**config.mk**
```make
export PLATFORM = asap7
export DESIGN_NAME = demux1_4_router
export DESIGN_NICKNAME = d
export VERILOG_FILES = /design/src/rtl/demux1_4_router.sv
export SDC_FILE = /design/constraint.sdc
export NUM_CORES = 1
export LEC_CHECK = 0
export ABC_AREA = 1
export BUFFER_PORTS_ARGS = -buffer_cell BUFx2_ASAP7_75t_R
export CORE_MARGIN = 1.2
export CORE_UTILIZATION = 30
export CORNER = BC
export DETAILED_ROUTE_END_ITERATION = 7
export GPL_TIMING_DRIVEN = 0
export SLEW_MARGIN = 10
export SYNTH_ARGS = -nofsm -noshare
export SYNTH_HDL_FRONTEND = slang
export SYNTH_SLANG_ARGS = --single-unit
```
**constraint.sdc**
```tcl
# times in ps, capacitances in fF
create_clock -name clk -period 450 [get_ports clk]
set_input_delay 90 -clock clk [delete_from_list [all_inputs] [get_ports clk]]
set_output_delay 90 -clock clk [all_outputs]
set_load 5 [all_outputs]
```
**src/rtl/demux1_4_router.sv**
```systemverilog
// demux1_4_router: routes one input word to one of four channels, or to all
// four in broadcast mode. Each channel has a 1-entry holding register.
// in_ready is combinational from the channel occupancy.
// Data reaches out_dataN only through the registers.
module demux1_4_router #(
    parameter int WIDTH = 8
) (
    input  logic             clk,
    input  logic             rst,
    input  logic [WIDTH-1:0] in_data,
    input  logic [1:0]       in_sel,
    input  logic             in_bcast,
    input  logic             in_valid,
    output logic             in_ready,
    output logic [WIDTH-1:0] out_data0,
    output logic [WIDTH-1:0] out_data1,
    output logic [WIDTH-1:0] out_data2,
    output logic [WIDTH-1:0] out_data3,
    output logic [3:0]       out_valid,
    input  logic [3:0]       out_ready,
    output logic [7:0]       xfer_count
);

    logic [WIDTH-1:0] data_q [4];
    logic [WIDTH-1:0] data_d [4];
    logic [3:0]       valid_q;
    logic [3:0]       valid_d;
    logic [7:0]       count_q;
    logic [7:0]       count_d;

    logic [3:0]       free;
    logic [3:0]       load;
    logic             accept;

    // A channel is free when it is empty or is being drained this cycle.
    always_comb begin
        free = ~valid_q | out_ready;
        if (in_bcast) begin
            in_ready = &free;
        end else begin
            in_ready = free[in_sel];
        end
        accept = in_valid && in_ready;
        load   = 4'b0000;
        if (accept) begin
            if (in_bcast) begin
                load = 4'b1111;
            end else begin
                load[in_sel] = 1'b1;
            end
        end
    end

    // A load wins over a same-cycle drain, so a channel can pass one word per cycle.
    always_comb begin
        for (int n = 0; n < 4; n++) begin
            data_d[n]  = data_q[n];
            valid_d[n] = valid_q[n];
            if (load[n]) begin
                data_d[n]  = in_data;
                valid_d[n] = 1'b1;
            end else if (valid_q[n] && out_ready[n]) begin
                valid_d[n] = 1'b0;
            end
        end
        count_d = accept ? count_q + 8'd1 : count_q;
    end

    // Channel registers and transfer counter. Reset clears them immediately.
    always_ff @(posedge clk or posedge rst) begin
        if (rst) begin
            for (int n = 0; n < 4; n++) begin
                data_q[n] <= '0;
            end
            valid_q <= 4'b0000;
            count_q <= 8'd0;
        end else begin
            for (int n = 0; n < 4; n++) begin
                data_q[n] <= data_d[n];
            end
            valid_q <= valid_d;
            count_q <= count_d;
        end
    end

    // Outputs come straight from the registers.
    always_comb begin
        out_data0  = data_q[0];
        out_data1  = data_q[1];
        out_data2  = data_q[2];
        out_data3  = data_q[3];
        out_valid  = valid_q;
        xfer_count = count_q;
    end

endmodule

```
# Word-level counts from Yosys, hierarchy flattened
# Index checks and enable logic that the tools add are counted.
[classes] muxes=15 mul=0 reduce_logical=11 n_addsub=1 order_cmp=2 shift=0 bitwise_logic=2 eq_ne=0 n_div=0
[ops] operator="$mux W1" n=11
[ops] operator="$add A8 B1 Y8 const B" n=1
[ops] operator="$mux W4" n=2
[ops] operator="$reduce_bool A2 Y1" n=4
[ops] operator="$logic_and A1 B1 Y1" n=6
[ops] operator="$not A4 Y4" n=1
[ops] operator="$or A4 B4 Y4" n=1
[ops] operator="$reduce_and A4 Y1" n=1
[ops] operator="$lt A2 B3 Y1 const B" n=1
[ops] operator="$bmux W1 S2" n=1
[ops] operator="$demux W1 S2" n=1
[ops] operator="$ge A2 B1 Y1 const B" n=1
[totals] latch_bits=0 inputBits=18 mem_bits_rw=0 word_cells=40 output_inout_bits=45 memories=0 mem_bits_ro=0 ff_bits=44

# Logic depth before layout (Yosys ltp)
# Gate-level depths: netlist of run 1.
[depth] word_depth=8 mapped_depth=11 mapped_depth_nobuf=8

# Worst setup path before layout of run 1
# No wires, ideal clock.
[synth_path] path_type="in2out" startpoint="input in_sel[0]" endpoint="output in_ready" slack_ps=198.1 t_arrival_ps=161.9 n_path_buf=1 stages=6 required_ps=360.0 cell_sequence="BUFx6f INVx5 OAI21x1 AOI21x1 OAI21x1 NAND2x1"
[synth_between] elab_chain_len=3
[synth_rtl] element="from (decl)" line="11" rtl="input logic [1:0] in_sel,"
[synth_rtl] element="$bmux W1 S2" line="41" rtl="in_ready = free[in_sel];"
[synth_rtl] element="$mux W1 (not written as such)" line="41"
[synth_rtl] element="$mux W1" line="38" rtl="if (in_bcast) begin"
[synth_rtl] element="to (decl)" line="14" rtl="output logic in_ready,"
# Every way passes these cells. The select of a mux whose other input is x is not followed.

# Final worst setup path of run 1
[layout_path] startpoint="input out_ready[0]" endpoint="output in_ready"
[layout_between] elab_chain_len=4 word_cells_on_any_way=5 cone_classes="mux (3); bitwise (1); reduce/logical (1)"
[layout_rtl] element="from (decl)" line="20" rtl="input logic [3:0] out_ready,"
[layout_rtl] element="$or A4 B4 Y4 *" line="37" rtl="free = ~valid_q | out_ready;"
[layout_rtl] element="$bmux W1 S2" line="41"
[layout_rtl] element="$mux W1 (not written as such)" line="41"
[layout_rtl] element="$mux W1 *" line="38"
# Every way passes the cells marked *; elsewhere a longest branch is shown, timed or not. The select of a mux whose other input is x is not followed.

==> qor.yml, run 1 <==
run_status: "finished clean"
detailroute.via_count: 2656
routability_driven_placement_congestion_ratio: 0.538
timing.fmax_mhz: 3690
cts_tree: "built"
rows: 43
via_count_of_the_first_global_routing_pass: 2572
antenna_cells_inserted: 0
slew_headroom_pct: 52.3
avg_vias_per_cell: 5.62
drt_drc_violations_left: 0
area.growth.synth_to_final_pct: 20.9
place_ws_ps: 178
yosysMostFrequentCell: "INVx1"
timing.final.crit_share_pct: 60.2
synth_cell_type_count: 23
post-route-worst-setup-slack_ps: 179
synth.top_cell.area_share_pct: 38.9
count_of_state_elements_after_synthesis: 44
yosys-top-cells-area: "DFFASRHQNx1, NAND3x1, OAI21x1, NAND2x2, INVx1"
clk_latency_ps: 44
clk_path_buf_depth: 2
cellLeakagePower_nw: 25.8
drt_iter0_drc: 30
vdd.ir_drop.worst_uv: 2230
synth_async_sr_flop_share_pct: 100
finClkSkew_ps: 3.11
pwr_density_cell_nw_per_um2: 12100
clock_sinks: 44
netlist.top_cell.by_area: "DFFASRHQNx1"
cts_htree_levels: 2
chipHeight_um: 14.4
postCtsResizedCells: 0
critical_path.startpoint_type: "input port"
floorplan.initialDensity_pct: 31.1
timing.max_cap.violations: 0
post_synth_most_frequent_cells: "INVx1, DFFASRHQNx1, OAI21x1, NAND3x1, NAND2x2"
postCtsSetupRepairBufs: 0
num-nets-final: 404
instance_count_along_the_most_critical_hold_path: 1
holdCritPathClass: "reg2reg"
gr-usage-m2_pct: 11.7
report.power.total_mw: 0.630
grt_use_m3_pct: 9.96
rsz_0062_raised_after_global_routing: "false"
n_fill_cell: 688
cts.root.buffer_cell: "BUFx4"
clk_pin_slew_ps: 20
synth_top_flop_cell: "DFFASRHQNx1"
area_enclosed_by_the_die_boundary_um2: 206
drtPass1Iterations: 3
grt_pass1_wl_mm: 1.37
grt.m4_usage_pct: 1.93
critical_path_peak_fanout: 4
worstPathArrival_ps: 181
finalHoldViolCount: 0
final_design_area_no_fill_um2: 51.9
io_buffers: 52
criticalPathCategory: "in2out"
routed_wirelength_um: 846
postSynthCellCount: 284
area_of_the_mapped_netlist_um2: 42.9
post_detail_place_hpwl_um: 647
dpl_cell_area_um2: 51.1
tightest_slew_ps: 153
critPathCaptureType: "output pin"
worstRegToRegCells: 9
grt_usage_pct: 5.22
drt.antenna.violating_nets: 0
worst-endpoint-required_ps: 360
wl_per_cell_um: 1.79
total_negative_slack_for_setup_checks_ps: 0
synth_seq_area_share_pct: 38.9
final_layout_size_suffix_gt1_share_pct: 33.3
report.final.slew_viol_count: 0
die_w_um: 14.4
final_period_minus_worst_setup_slack_ps: 271
grt_start_max_net_pins: 45
grt_overflow_total: 0
grt.busiest_layer: "M2"
postSynthAreaPerCell_um2: 0.151
setup_violations: 0
cts.hold.buffers_added: 0
core_um2: 138
cts_inserted_buffers: 5
num_io_pins: 63
ys.warnings.count: 1
-- flip-flops by register name, indices dropped and copies added, names as in the netlist --
| register | count |
|---|---|
| out_data3 | 8 |
| out_data0 | 8 |
| xfer_count | 8 |
| out_data2 | 8 |
| out_data1 | 8 |
| out_valid | 4 |
-- layout by cell type (no fill, tap or decap), types with 2 or more instances in the layout --
master,Yosys,final
AND2x2,3,3
AO21x1,5,5
AOI21x1,7,7
BUFx12f,6,6
BUFx2,9,61
BUFx3,2,2
BUFx4,0,5
BUFx6f,5,5
DFFASRHQNx1,44,44
INVx1,46,45
INVx2,5,6
INVx3,1,2
INVx5,1,2
NAND2x1,17,17
NAND2x2,27,27
NAND3x1,35,35
NOR2x1,17,17
OAI21x1,43,43
TIEHIx1,1,44
XOR2x2,6,6
-- critical path, stage by stage --
cell and delay, ps:
BUFx2 13, NOR2x1 16, NOR2x1 15, NAND3x1 18, NAND2x1 8, BUFx2 20
-- logic make-up after synthesis --
group	share of synthesized area, %
flip-flops	38.9
buffers and inverters	13.7
XOR/XNOR	2.24
AND/OR/NAND/NOR	30.5
AO/OA/AOI/OAI	14.6
other	0.102
-- power by group --
group / switching, mW / internal (mW) / leakage [nW]
combinational: 0.218 / 0.123 / 20.2
sequential: 0.0191 / 0.184 / 4.95
clock: 0.0547 / 0.0313 / 0.576
-- cell type report --
type                    count  area (um2)  share of cell area, %
clock buffers               5       0.510                  0.983
multi-input cells         162        20.3                   39.2
tie cells                  44        1.92                   3.71
inverters                  54        2.64                   5.09
repair buffers             52        3.79                   7.31
plain buffers              23        3.25                   6.27
clock inverters             3       0.262                  0.506
flip-flops and latches     44        16.7                   32.1
well taps                  86        2.51                   4.83
-- metrics by stage --
step / hold WS, ps / instances / util, %
final: 38.4 / 473 / 37.6
after global routing: 39.7 / 473 / 37.6
after CTS: 38.7 / 473 / 37.6
after detailed placement: 38.5 / 465 / 37.1
after global placement: 38.0 / 465 / 37.1
after floorplan: 36.9 / 327 / -
-- per-layer routing --
layer | wire, um | share of wire, %
M4 | 60 | 7.1
M7 | 0 | 0
M5 | 40 | 4.7
M2 | 343 | 41
M3 | 402 | 48
M6 | 0 | 0
-- worst paths after layout --
| check | startpoint | endpoint | slack, ps |
|---|---|---|---|
| max in group asynchronous | rst | out_data1[0] | 343 |
| min in group asynchronous | rst | out_data3[2] | 78 |
| max | out_ready[0] | in_ready | 179 |
| min reg2reg | xfer_count[5] | xfer_count[5] | 38 |
| min | xfer_count[5] | xfer_count[5] | 38 |
| max reg2reg | out_valid[3] | out_data1[0] | 252 |
(Power assumes the default switching activity.)
==> run 2, diff against run 1 <==
Clock period 450 ps to 225 ps, I/O delays scaled along.
==> run 2 against run 1 <==
Against the previous run:
- critical endpoint unchanged
- cell area rose by 0.67%
- combinational power increased by 100%
- clock-buffer cell count stayed put
- sequential power up 99%
- register-to-register slack got worse by 220 ps
- hold slack got worse by 16 ps
- global-route usage is essentially flat
- power increased by 100%
==> qor.yml, run 2 (synthesized netlist as in run 1, its figures left out) <==
die_w_um: 14.4  # unchanged
grt_overflow_total: 0  # unchanged
chipHeight_um: 14.4  # unchanged
drt_iter0_drc: 32  # +6.7%
clock_sinks: 44  # unchanged
final_period_minus_worst_setup_slack_ps: 217
cts_htree_levels: 2  # unchanged
cts.root.buffer_cell: "BUFx4"
critPathCaptureType: "output pin"
slew_headroom_pct: 52.9  # +0.54 points
timing.final.crit_share_pct: 96.5
timing.critical_path.from: "out_valid[0]"
grt_start_max_net_pins: 45  # unchanged
clk_latency_ps: 44  # about the same
clk_path_buf_depth: 2  # unchanged
cellLeakagePower_nw: 26.1  # +1.4%
holdCritPathClass: "in2reg"
finalHoldViolCount: 0  # unchanged
place_ws_ps: 20.7  # -158 ps
antenna_cells_inserted: 0  # unchanged
area.growth.synth_to_final_pct: 21.7
detailroute.via_count: 2661  # +0.19%
routed_wirelength_um: 848  # +0.24%
total_negative_slack_for_setup_checks_ps: 0  # unchanged
drt.antenna.violating_nets: 0  # unchanged
cts_inserted_buffers: 5  # unchanged
grt_usage_pct: 5.23  # +0.010 points
most_common_library_cell_in_the_layout_ignoring_fill_and_taps: "BUFx2"
avg_vias_per_cell: 5.58  # -0.65%
drt_drc_violations_left: 0  # unchanged
report.final.slew_viol_count: 0  # unchanged
clk_pin_slew_ps: 22  # about the same
n_fill_cell: 690  # +0.29%
tightest_slew_ps: 151  # -1.73 ps
rows: 43  # unchanged
setup_violations: 0  # unchanged
area_enclosed_by_the_die_boundary_um2: 206  # unchanged
critical_path_peak_fanout: 4  # unchanged
grt_pass1_wl_mm: 1.37  # +0.22%
regToRegStartpoint: "out_valid[3]"
final_design_area_no_fill_um2: 52.2  # +0.67%
drtPass1Iterations: 3  # unchanged
criticalPathCategory: "reg2out"
hold_path_startpoint: "in_data[7]"
via_count_of_the_first_global_routing_pass: 2584  # +0.47%
postCtsResizedCells: 0  # unchanged
floorplan.initialDensity_pct: 31.1  # unchanged
rsz_0062_raised_after_global_routing: "false"
timing.fmax_mhz: 4600
worst-endpoint-required_ps: 180  # -180 ps
dpl_cell_area_um2: 51.1  # unchanged
io_buffers: 52  # unchanged
cts_tree: "built"
critical_path.startpoint_type: "register"
post-route-worst-setup-slack_ps: 7.78  # -171 ps
worstPathArrival_ps: 172  # -9 ps
post_detail_place_hpwl_um: 647  # unchanged
run_status: "finished clean"
final_layout_size_suffix_gt1_share_pct: 34.0  # +0.68 points
timing.max_cap.violations: 0  # unchanged
routability_driven_placement_congestion_ratio: 0.538  # unchanged
finClkSkew_ps: 3.05  # -0.0654 ps
most-common-layout-cells: "BUFx2, INVx1, DFFASRHQNx1, TIEHIx1, OAI21x1"
num_io_pins: 63  # unchanged
pwr_density_cell_nw_per_um2: 24200  # +100%
num-nets-final: 408  # +0.99%
vdd.ir_drop.worst_uv: 4510  # +100%
wl_per_cell_um: 1.78  # -0.60%
core_um2: 138  # unchanged
==> run 2: cell type report <==
type / instances / area (um2) / share of cell area [%]
Multi-Input combinational cell: 162 / 20.3 / 38.9
Sequential cell: 44 / 16.7 / 31.9
Timing Repair Buffer: 56 / 4.14 / 7.93
Buffer: 23 / 3.25 / 6.22
Inverter: 54 / 2.64 / 5.05
Tap cell: 86 / 2.51 / 4.80
Tie cell: 44 / 1.92 / 3.68
Clock buffer: 5 / 0.510 / 0.977
Clock inverter: 3 / 0.262 / 0.502
==> run 2: layer usage <==
layer,up-vias,wire length [um],track usage [%]
M2,1460,346,11.7
M4,42,60,1.93
M3,127,401,10.0
M1,1032,-,-
M6,0,0,0
M7,-,0,0
M5,0,41,1.92
==> run 2: worst paths after layout <==
check	end	slack, ps	depth (start not counted)
worst max-delay path	in_ready	8	5
min in group asynchronous	out_data3[5]	32	2
worst max register to register	out_data3[2]	34	9
worst min register to register	xfer_count[5]	38	1
max in group asynchronous	out_valid[3]	163	2
worst min-delay path	out_data1[7]	23	3
==> run 2: through the flow <==
step | instances | hold slack (ps) | util (%) | power (mW)
after global placement | 465 | 38.0 | 37.1 | 1.10
after global routing | 477 | 21.9 | 37.9 | 1.32
final | 477 | 22.6 | 37.9 | 1.27
after detailed placement | 465 | 38.5 | 37.1 | 1.10
after CTS | 475 | 21.8 | 37.7 | 1.28
after floorplan | 327 | 36.9 | - | 0.963
==> run 2: where the power goes <==
group          internal, mW  switching [mW]
Sequential            0.367          0.0368
Combinational         0.250           0.439
Clock                0.0626           0.110
Total                 0.680           0.586
==> run 2: what timing repair did <==
action / in CTS / in global routing
hold buffers: 0 / 0
pin swaps: 1 / 1
setup endpoints to repair: 1 / 1
cloned: 0 / 0
setup buffers: 2 / 2
==> run 2: critical path: stages (launching register included) <==
cell and delay (ps):
DFFASRHQNx1 48, NOR2x1 20, NOR2x1 15, NAND3x1 18, NAND2x1 8, BUFx2 20
